[config.mk]
export PLATFORM = ihp-sg13g2
export DESIGN_NAME = imem_boot_loader
export DESIGN_NICKNAME = d
export VERILOG_FILES = /design/src/rtl/imem_boot_loader.sv
export SDC_FILE = /design/constraint.sdc
export NUM_CORES = 1
export LEC_CHECK = 0
export BUFFER_PORTS_ARGS = -buffer_cell sg13g2_buf_2
export CAP_MARGIN = 10
export CORE_MARGIN = 35
export CORE_UTILIZATION = 40
export DETAILED_ROUTE_END_ITERATION = 7
export GPL_TIMING_DRIVEN = 0
export PLACE_DENSITY = 0.6
export SLEW_MARGIN = 20
export SYNTH_ARGS = -nofsm -noshare
export SYNTH_HDL_FRONTEND = slang
export SYNTH_SLANG_ARGS = --single-unit
[constraint.sdc]
create_clock -name clk -period 2.1 [get_ports clk]
set_input_delay 0.42 -clock clk [delete_from_list [all_inputs] [get_ports clk]]
set_output_delay 0.42 -clock clk [all_outputs]
set_load 0.02 [all_outputs]
[src/rtl/imem_boot_loader.sv]
// Boot loader: assembles a length-prefixed, XOR-checksummed UART byte stream into
// little-endian words, writes them to instruction memory and releases the core on success.
module imem_boot_loader #(
  parameter int ADDR_W    = 10,
  parameter int MAX_WORDS = 1024
) (
  input  logic              clk,
  input  logic              rst,
  input  logic [7:0]        rx_data,
  input  logic              rx_valid,
  output logic              imem_we,
  output logic [ADDR_W-1:0] imem_addr,
  output logic [31:0]       imem_wdata,
  output logic              cpu_rst,
  output logic              load_done,
  output logic              load_err,
  output logic              busy
);

  typedef enum logic [2:0] {S_LEN, S_DATA, S_SUM, S_DONE, S_ERR} state_t;

  state_t            state, state_nx;
  logic [1:0]        byte_cnt;
  logic [ADDR_W:0]   word_cnt;
  logic [ADDR_W:0]   len;
  logic [31:0]       shreg;
  logic [7:0]        csum;
  logic              seen_byte;

  logic [31:0]       shifted;
  logic [ADDR_W:0]   word_cnt_inc;
  logic              last_byte;
  logic              last_word;

  // Bytes enter at the top so the first byte of a word ends up in [7:0].
  assign shifted      = {rx_data, shreg[31:8]};
  assign word_cnt_inc = word_cnt + (ADDR_W+1)'(1);
  assign last_byte    = (byte_cnt == 2'd3);
  assign last_word    = (word_cnt_inc == len);

  always_comb begin
    state_nx = state;
    case (state)
      S_LEN: begin
        if (rx_valid && last_byte) begin
          if (shifted == 32'd0)                 state_nx = S_SUM;
          else if (shifted > 32'(MAX_WORDS))    state_nx = S_ERR;
          else                                  state_nx = S_DATA;
        end
      end
      S_DATA: if (rx_valid && last_byte && last_word) state_nx = S_SUM;
      S_SUM:  if (rx_valid) state_nx = (rx_data == csum) ? S_DONE : S_ERR;
      default: state_nx = state;
    endcase
  end

  always_ff @(posedge clk) begin
    if (rst) begin
      state      <= S_LEN;
      byte_cnt   <= 2'd0;
      word_cnt   <= '0;
      len        <= '0;
      shreg      <= 32'd0;
      csum       <= 8'd0;
      seen_byte  <= 1'b0;
      imem_we    <= 1'b0;
      imem_addr  <= '0;
      imem_wdata <= 32'd0;
    end else begin
      state   <= state_nx;
      imem_we <= 1'b0;
      if (rx_valid && (state == S_LEN || state == S_DATA || state == S_SUM))
        seen_byte <= 1'b1;
      if (rx_valid && (state == S_LEN || state == S_DATA)) begin
        shreg    <= shifted;
        byte_cnt <= byte_cnt + 2'd1;
      end
      // Only the low bits are kept: anything larger is rejected before use.
      if (rx_valid && state == S_LEN && last_byte)
        len <= shifted[ADDR_W:0];
      if (rx_valid && state == S_DATA) begin
        csum <= csum ^ rx_data;
        if (last_byte) begin
          imem_we    <= 1'b1;
          imem_addr  <= word_cnt[ADDR_W-1:0];
          imem_wdata <= shifted;
          word_cnt   <= word_cnt_inc;
        end
      end
    end
  end

  assign load_done = (state == S_DONE);
  assign load_err  = (state == S_ERR);
  assign cpu_rst   = (state != S_DONE);
  assign busy      = seen_byte && (state == S_LEN || state == S_DATA || state == S_SUM);

endmodule

==> results.md, run 1 <==
* Mapped cell area at 9160 um2
* Fin cells at 768
* Die footprint at 49000 um2
* Arrival @ worst endpoint at 2060 ps
* Total Wirelength at 19300 um
* Fmax at 0.528 GHz
* CP endpoint kind: register
* Post-route clock skew at 6.90 ps
* Post-Syn Area per Cell at 16.6 um2
* Worst-path clk slew at 30 ps
* Leading cell type in the layout, fill and taps excluded: nand2_1
* Share of cells above drive strength 1 at 0.125
* Crit. Startpoint: state[1]
* Reg-to-Reg Start: state[1]
* Max-slew headroom at 0.893
* Largest net degree at the start of global routing at 17
* R2R Path End: imem_addr[6]
* Final max-slew violation count at 0
* PnR worst setup slack at 207 ps
* Placed Area at 10600 um2
* Worst EP required at 2270 ps
* Die Y at 221 um
* Initial antenna violation count at 0
* Overflow after GRT at 0
* Violated checks: fanout limit
* Most frequent cells in the layout: nand2_1 (163), dfrbpq_1 (103), tiehi (103)
* R2R depth at 11
* Max Buffers Root-to-Sink at 2
* Kind of critical path: reg2reg
* Initial core utilization at 0.411
* CTS tree: built
* Num Clock Sinks at 103
* Worst slack, placed at 62.0 ps
* Post-Syn Instances at 551
* Worst-Skew Late Latency at 300 ps
* DR vias at 4077
* Cts bufs inserted at 17
* H-tree Lvls at 4
* Hold WS at 287 ps
* Pleak at 725 nW
* Minimum clock period at 1890 ps
* Setup-failing EPs final at 0
* CP endpoint: imem_addr[6]
* CTS hold repair buffers at 0
* DP HPWL at 15500 um
* CTS resizes at 0
* FF+latch count, synth at 103
* Post-CTS Setup Bufs at 0
* RSZ-0062 raised after global routing: no
* P&R area growth vs syn at 25.0%
* Pre-Repair DR Iteration Count at 4
* Post-DR wirelength/cell at 25.2 um
* Row Count at 39
* Crit Path Max Fanout at 8
* Library cells used by synthesis at 31
* Vias per cell at 5.31
* Critical Path Source Type: register
* Global-route usage over all layers at 0.0534
* Initial DRC count at 188
* Cells after DPL at 742
* Max-fanout violation count at 1
* Post-route cell area at 11400 um2
* Routed Antenna Nets at 0
* Core Footprint at 22300 um2
* Slew @ Worst Pin at 267 ps
* ANT cells at 0
* FF-to-FF setup slack at 210 ps
* Setup TNS at 0 ps
* First-pass GRT wire length at 29100 um
* Number of global-route vias before repair at 4200
* # Taps at 0
* HP Class: reg2reg
* I/O Pins at 58
* Final nets at 772
* Sequential-to-total area share from yosys stat at 0.551
* Maximum VDD drop at 21900 uV
* GP Congestion at 0.502
* Final period util at 0.901
* Port bufs at 56
* Root Driver: buf_8
* Yosys Warn Count at 1
* Maxcap violations at 0
* Die width at 221 um
* Pwr Density at 400 nW/um2
* Final hold violations at 0
* DRC viols at 0
* Outcome: complete, but fails checks
==> area by class of cell <==
class / instances / area (um2)
Buffer: 42 / 445
Multi-Input combinational cell: 398 / 3620
Sequential cell: 103 / 5050
Clock buffer: 17 / 749
Tie cell: 103 / 748
Timing Repair Buffer: 89 / 748
Fill cell: 1330 / 10800
Clock inverter: 9 / 49.0
Inverter: 7 / 38.1
==> critical path: stages (launching register included) <==
cell      delay, ps
dfrbpq_1        170
buf_1            80
buf_1           150
nor3_2          150
buf_1           210
and2_1          130
buf_2            80
buf_1           230
buf_4           180
buf_1           210
nand2_1         110
a21oi_1          80
==> sequential cells by signal (all words and copies together) (netlist names) <==
register / cells
state: 3
csum: 8
imem_we: 1
imem_addr: 10
seen_byte: 1
imem_wdata: 32
byte_cnt: 2
word_cnt: 11
len: 11
shreg: 24
==> per-stage QoR <==
| step | power [W] | util |
|---|---|---|
| 6_report | 0.00458 | 0.513 |
| 5_1_grt | 0.00471 | 0.513 |
| 2_1_floorplan | 0.00281 | - |
| 4_1_cts | 0.00462 | 0.513 |
| 3_3_place_gp | 0.00286 | 0.467 |
| 3_5_place_dp | 0.00287 | 0.477 |
==> synthesized netlist by cell type <==
master,number,area share
or2_1,1,0.00099
nor2b_1,5,0.0050
nor4_2,1,0.0024
tiehi,1,0.00079
nor3_2,2,0.0036
buf_8,5,0.013
nand4_1,5,0.0059
nand3b_1,2,0.0028
a21o_1,3,0.0042
nor3_1,6,0.0059
inv_1,7,0.0042
buf_2,8,0.0079
or4_1,1,0.0016
or3_1,1,0.0014
nor4_1,9,0.011
nor2_1,32,0.025
nand2_1,163,0.13
a221oi_1,4,0.0063
and2_1,5,0.0050
xnor2_1,13,0.021
and3_1,5,0.0069
and4_1,3,0.0048
dfrbpq_1,103,0.55
nand3_1,5,0.0050
and3_2,1,0.0014
xor2_1,28,0.044
a21oi_1,81,0.080
buf_1,23,0.018
buf_4,6,0.0095
o21ai_1,5,0.0050
nand2b_1,17,0.017
==> report_power, final <==
part / switching [W] / internal (W)
sequential: 0.0000170 / 0.00269
clock: 0.000579 / 0.00115
combinational: 0.0000995 / 0.0000420
==> routing by layer <==
metal	wire length, um	track usage	part of all wire
Metal2	11200	0.143	0.58
Metal3	7740	0.0777	0.40
Metal4	375	0	0.019
Metal5	10	0	0.00052
==> worst min path at each step <==
stage | from | to | slack [ps] | cells after the start
6_report | seen_byte | seen_byte | 290 | 2
5_1_grt | seen_byte | seen_byte | 310 | 2
4_1_cts | seen_byte | seen_byte | 290 | 2
3_5_place_dp | seen_byte | seen_byte | 280 | 2
3_3_place_gp | seen_byte | seen_byte | 270 | 2
2_1_floorplan | seen_byte | seen_byte | 260 | 2
==> cells by family after synthesis <==
family / share of synthesized area
flip-flops: 0.551
buffers and inverters: 0.0527
XOR/XNOR: 0.0650
other: 0.000793
AND/OR/NAND/NOR: 0.235
AO/OA/AOI/OAI: 0.0957
No activity file was read; power rests on OpenSTA's default activity.
==> run 2: changes to the inputs <==
--- a/config.mk
+++ b/config.mk
@@ -7,6 +7,7 @@
 export LEC_CHECK = 0
 export BUFFER_PORTS_ARGS = -buffer_cell sg13g2_buf_2
 export CAP_MARGIN = 10
+export CORE_ASPECT_RATIO = 0.9
 export CORE_MARGIN = 35
 export CORE_UTILIZATION = 40
 export DETAILED_ROUTE_END_ITERATION = 7
==> constraint.sdc (replaced) <==
create_clock -name clk -period 1.9 [get_ports clk]
set_input_delay 0.38 -clock clk [delete_from_list [all_inputs] [get_ports clk]]
set_output_delay 0.38 -clock clk [all_outputs]
set_load 0.02 [all_outputs]
==> results.md, run 2 (synthesized netlist as in run 1, its figures left out) <==
* Number of global-route vias before repair at 4295 (+2.3%)
* Minimum clock period at 1680 ps (-208 ps)
* Critical Path Source Type: register
* HP Class: reg2reg
* Die Y at 214 um (-3.5%)
* Max-fanout violation count at 1 (unchanged)
* Maximum VDD drop at 21500 uV (-1.7%)
* CP endpoint kind: register
* CTS hold repair buffers at 0 (unchanged)
* Post-DR wirelength/cell at 24.9 um (-1.1%)
* Final max-slew violation count at 0 (unchanged)
* DR vias at 4117 (+0.98%)
* Total Wirelength at 19100 um (-1.1%)
* Largest Register: imem_wdata
* Initial core utilization at 0.411 (about the same)
* Max Buffers Root-to-Sink at 2 (unchanged)
* Metal4 Wirelength at 258 um (-31%)
* Worst slack, placed at -157 ps (-219 ps)
* Worst-path clk slew at 30 ps (about the same)
* Cells after DPL at 742 (unchanged)
* Outcome: complete, but fails checks
* Cts bufs inserted at 17 (unchanged)
* Largest net degree at the start of global routing at 17 (unchanged)
* P&R area growth vs syn at 25.0% (about the same)
* RSZ-0062 raised after global routing: no
* CTS resizes at 1 (+1)
* Filler cell count at 1300 (-2.3%)
* Kind of critical path: reg2reg
* Vias per cell at 5.36 (+0.98%)
* Initial antenna violation count at 0 (unchanged)
* Port bufs at 56 (unchanged)
* Die footprint at 49000 um2 (about the same)
* Post-route clock skew at 2.36 ps (-4.54 ps)
* Largest regs: imem_wdata: 32 flops, shreg: 24 flops
* Most frequent cells in the layout: nand2_1 (163), dfrbpq_1 (103), tiehi (103)
* Slew @ Worst Pin at 258 ps (-9.65 ps)
* First-pass GRT wire length at 29300 um (+0.89%)
* Leading cell type in the layout, fill and taps excluded: nand2_1
* Pre-Repair DR Iteration Count at 4 (unchanged)
* Num Clock Sinks at 103 (unchanged)
* H-tree Lvls at 4 (unchanged)
* Fmax at 0.594 GHz (+12%)
* Final nets at 772 (unchanged)
* PnR worst setup slack at 215 ps (+8.01 ps)
* Post-CTS Setup Bufs at 0 (unchanged)
* DRC viols at 0 (unchanged)
* R2R depth at 11 (unchanged)
* Worst hold stages at 2 (unchanged)
* I/O Pins at 58 (unchanged)
* Core Footprint at 22300 um2 (about the same)
* Worst EP required at 2070 ps (-200 ps)
* Routed Metal2 length at 10800 um (-3.4%)
* Pleak at 728 nW (+0.41%)
* Arrival @ worst endpoint at 1860 ps (-200 ps)
* CTS tree: built
* Die width at 229 um (+3.7%)
* Hold WS at 284 ps (-3.44 ps)
* Worst-Skew Late Latency at 300 ps (about the same)
* Fin cells at 768 (unchanged)
* Fin util at 0.514 (about the same)
* Setup-failing EPs final at 0 (unchanged)
* Overflow after GRT at 0 (unchanged)
* ANT cells at 0 (unchanged)
* DP HPWL at 15200 um (-2.0%)
* R2R Path End: imem_addr[5]
* GP Congestion at 0.504 (+0.44%)
* Max FFs per register at 32 (unchanged)
* Violated checks: fanout limit
* Final period util at 0.887 (-0.0146)
* Initial DRC count at 153 (-19%)
* # Taps at 0 (unchanged)
* Maxcap violations at 0 (unchanged)
* Hold path endpoint: seen_byte
* Global-route usage over all layers at 0.0530 (-0.000376)
* Final hold violations at 0 (unchanged)
* Share of cells above drive strength 1 at 0.128 (+0.00260)
* Crit Path Max Fanout at 8 (unchanged)
* Hold Crit Start: seen_byte
* Row Count at 37 (-5.1%)
* FF-to-FF setup slack at 220 ps (about the same)
* Pwr Density at 443 nW/um2 (+11%)
* Metal3 Wirelength at 8030 um (+3.8%)
* Root Driver: buf_8
* Max-slew headroom at 0.897 (+0.00385)
* Power consumption at 0.00507 W (+11%)
* Routed Antenna Nets at 0 (unchanged)
* Reg-to-Reg Start: state[1]
[run 2: changes by cell type in the layout (fill, tap and decap cells not counted)]
cell | before | now
buf_1 | 56 | 54
buf_2 | 64 | 66
[run 2: worst max-delay path by stage]
stage                     startpoint        endpoint  slack (ps)  depth (start not counted)
final                       state[1]    imem_addr[5]         220                         11
after global routing        state[1]    imem_addr[4]          70                         11
after CTS                   state[1]  imem_wdata[30]          80                         11
after detailed placement    rx_valid    imem_addr[5]        -160                         11
after global placement      rx_valid    imem_addr[8]         260                          7
after floorplan           rx_data[5]        state[1]         600                          6
[run 2: routing by layer]
| metal | global-route usage | share of wire |
|---|---|---|
| Metal5 | 0 | 0.00026 |
| Metal4 | 0 | 0.014 |
| Metal3 | 0.0832 | 0.42 |
| Metal2 | 0.134 | 0.57 |
[run 2: metrics by stage]
stage               cell area, um2  setup TNS (ps)
CTS                          11400               0
global placement             10400               0
detailed placement           10600           -2670
global route                 11400               0
finish                       11400               0
floorplan                     9900               0
[run 2: worst max-delay path, stage by stage (launching register included)]
cell and delay, ps:
dfrbpq_1 170, buf_1 70, buf_1 140, nor3_2 130, buf_2 170, and2_1 110
buf_2 80, buf_2 150, buf_4 140, buf_1 210, nand2_1 110, a21oi_1 70
[run 2: power breakdown]
| group | total, W | internal, W | switching, W |
|---|---|---|---|
| Clock | 0.00192 | 0.00127 | 0.000646 |
| Sequential | 0.00299 | 0.00297 | 0.0000184 |
| Combinational | 0.000157 | 0.0000464 | 0.000111 |
| Total | 0.00507 | 0.00429 | 0.000775 |
[run 2: final cells by class]
class,count,area [um2],area share
inverters,7,38.1,0.00333
multi-input cells,398,3620,0.316
clock inverters,9,49.0,0.00428
plain buffers,42,445,0.0388
tie cells,103,748,0.0653
flip-flops and latches,103,5050,0.441
clock buffers,17,749,0.0655
repair buffers,89,751,0.0656
==> run 3: changes to the inputs <==
--- a/config.mk
+++ b/config.mk
@@ -5,14 +5,14 @@
 export SDC_FILE = /design/constraint.sdc
 export NUM_CORES = 1
 export LEC_CHECK = 0
-export BUFFER_PORTS_ARGS = -buffer_cell sg13g2_buf_2
 export CAP_MARGIN = 10
 export CORE_ASPECT_RATIO = 0.9
 export CORE_MARGIN = 35
 export CORE_UTILIZATION = 40
 export DETAILED_ROUTE_END_ITERATION = 7
+export DONT_BUFFER_PORTS = 1
 export GPL_TIMING_DRIVEN = 0
-export PLACE_DENSITY = 0.6
+export PLACE_DENSITY = 0.57
 export SLEW_MARGIN = 20
 export SYNTH_ARGS = -nofsm -noshare
 export SYNTH_HDL_FRONTEND = slang
==> results.md, run 3 (synthesized netlist as in run 1, its figures left out) <==
* Max-slew headroom at 0.849 (-0.0481)
* P&R area growth vs syn at 19.5%
* Port bufs at 0 (-100%)
* Fin cells at 712 (-7.3%)
* Slew @ Worst Pin at 378 ps (+121 ps)
* Vias per cell at 5.46 (+1.9%)
* Hold WS at 188 ps (-95.3 ps)
* Setup-failing EPs final at 0 (unchanged)
* Cells after DPL at 686 (-7.5%)
* Max-fanout violation count at 1 (unchanged)
* Maxcap violations at 0 (unchanged)
* DP HPWL at 15100 um (-0.31%)
* Gate power share at 0.028 (-0.003)
* Max FFs per register at 32 (unchanged)
* Initial antenna violation count at 0 (unchanged)
* Placed Area at 10100 um2 (-4.8%)
* ANT cells at 0 (unchanged)
* # Taps at 0 (unchanged)
* Critical Path Source Type: register
* Post-DR wirelength/cell at 26.6 um (+7.0%)
* Largest regs: imem_wdata: 32 flops, shreg: 24 flops
* Share of cells above drive strength 1 at 0.0590 (-0.0686)
* Maximum VDD drop at 14400 uV (-33%)
* Pre-Repair DR Iteration Count at 4 (unchanged)
* Worst EP required at 2070 ps (about the same)
* Num Clock Sinks at 103 (unchanged)
* Final nets at 716 (-7.3%)
* Leading cell type in the layout, fill and taps excluded: nand2_1
* Largest net degree at the start of global routing at 17 (unchanged)
* Number of global-route vias before repair at 4033 (-6.1%)
* Largest Register: imem_wdata
* Post-route cell area at 10900 um2 (-4.4%)
* Minimum clock period at 1700 ps (+17.7 ps)
* Cts bufs inserted at 17 (unchanged)
* CP endpoint kind: register
* CTS hold repair buffers at 0 (unchanged)
* FF-to-FF setup slack at 200 ps (-20 ps)
* Sequential power share at 0.593 (+0.003)
* Clock share of power at 0.378 (about the same)
* HP Class: in2reg
* Most used cell, CP: buf_1
* Outcome: complete, but fails checks
* Fmax at 0.587 GHz (-1.0%)
* First-pass GRT wire length at 28700 um (-2.0%)
* Overflow after GRT at 0 (unchanged)
* Final period util at 0.896 (+0.00933)
* Filler cell count at 1306 (+0.46%)
* Max Buffers Root-to-Sink at 2 (unchanged)
* I/O Pins at 58 (unchanged)
* DRC viols at 0 (unchanged)
* Crit Path Max Fanout at 8 (unchanged)
* Initial core utilization at 0.411 (unchanged)
* Sw Share at 0.149 (-0.00370)
* Net Sw Power at 0.000752 W (-3.0%)
* Crit path largest cell delay at 200 ps (about the same)
* Kind of critical path: reg2reg
* RSZ-0062 raised after global routing: no
* Arrival @ worst endpoint at 1880 ps (+20 ps)
* CTS tree: built
* Total Wirelength at 19000 um (-0.76%)
* Multi-input gate area at 3620 um2 (unchanged)
* Root Driver: buf_8
* GP Congestion at 0.495 (-1.9%)
* Sequential cell area at 5050 um2 (unchanged)
* Pwr Density at 461 nW/um2 (+4.1%)
* Worst slack, placed at -71.8 ps (+85.5 ps)
* Post-route clock skew at 11.5 ps (+9.14 ps)
* Final max-slew violation count at 0 (unchanged)
* Routed Antenna Nets at 0 (unchanged)
* Pleak at 758 nW (+4.2%)
* Power Internal at 0.00429 W (-0.13%)
* Row Count at 37 (unchanged)
* Die width at 229 um (unchanged)
* CP Cell Sequence: buf_1 -> buf_1 -> nor3_2 -> buf_1 -> and2_1 -> buf_2 -> buf_2 -> buf_4 -> buf_1 -> nand2_1 -> a21oi_1
* Power consumption at 0.00504 W (-0.56%)
* Initial DRC count at 149 (-2.6%)
* Most frequent cells in the layout: nand2_1 (163), dfrbpq_1 (103), tiehi (103)
* Worst-path clk slew at 30 ps (about the same)
* H-tree Lvls at 4 (unchanged)
* Violated checks: fanout limit
* Die Y at 214 um (unchanged)
* Die footprint at 49000 um2 (unchanged)
* PnR worst setup slack at 198 ps (-17.7 ps)
* Critical path's slowest cell: buf_1
* Core Footprint at 22300 um2 (unchanged)
* Worst-Skew Late Latency at 310 ps (about the same)
* Global-route usage over all layers at 0.0526 (-0.000374)
* Final hold violations at 0 (unchanged)
* DR vias at 3891 (-5.5%)
## run 3: cell count changes in the layout (fill, tap and decap cells not counted), sizes merged
cell and change:
buf -56
## run 3: layout make-up
class,count,area share
multi-input cells,398,0.331
repair buffers,33,0.0222
flip-flops and latches,103,0.461
clock inverters,9,0.00448
tie cells,103,0.0683
inverters,7,0.00348
plain buffers,42,0.0406
clock buffers,17,0.0685
## run 3: power groups by stage
stage / combinational [W] / clock [W] / sequential [W]
final: 0.000142 / 0.00191 / 0.00299
after CTS: 0.000140 / 0.00195 / 0.00299
after global routing: 0.000160 / 0.00203 / 0.00299
after global placement: 0.000124 / 0 / 0.00302
after floorplan: 0.0000973 / 0 / 0.00301
after detailed placement: 0.000139 / 0 / 0.00302
## run 3: path summary, 6_finish.rpt
| check | from | to | depth (start not counted) |
|---|---|---|---|
| hold reg to reg | seen_byte | seen_byte | 2 |
| setup reg to reg | state[1] | imem_wdata[13] | 11 |
| hold / removal | rx_data[3] | shreg[27] | 2 |
| setup / recovery | state[1] | imem_wdata[13] | 11 |
## run 3: critical path, delay by kind of cell (launching register included)
| kind | cells | cell delay (ps) |
|---|---|---|
| buffers and inverters | 7 | 980 |
| and+or+nand+nor | 3 | 370 |
| DFF | 1 | 160 |
| AOI/OAI and AO/OA | 1 | 80 |
## run 3: metrics by stage
| step | TNS, ps | utilization |
|---|---|---|
| after floorplan | 0 | - |
| after global placement | 0 | 0.444 |
| after detailed placement | -383 | 0.455 |
| after CTS | 0 | 0.491 |
| after global routing | 0 | 0.491 |
| final | 0 | 0.491 |
## run 3: timing repair
action	CTS	global route
setup buffers	0	0
endpoints found under the hold margin	0	0
gates cloned	0	0
endpoints found under the setup margin	5	3
resized for setup	1	1
## run 3: per-layer routing
| metal | track usage | vias to the layer above | wire length [um] |
|---|---|---|---|
| Metal5 | 0 | - | 0 |
| Metal4 | 0.000353 | 0 | 280 |
| Metal3 | 0.0829 | 51 | 8020 |
| Metal2 | 0.132 | 1731 | 10700 |
| Metal1 | - | 2109 | - |
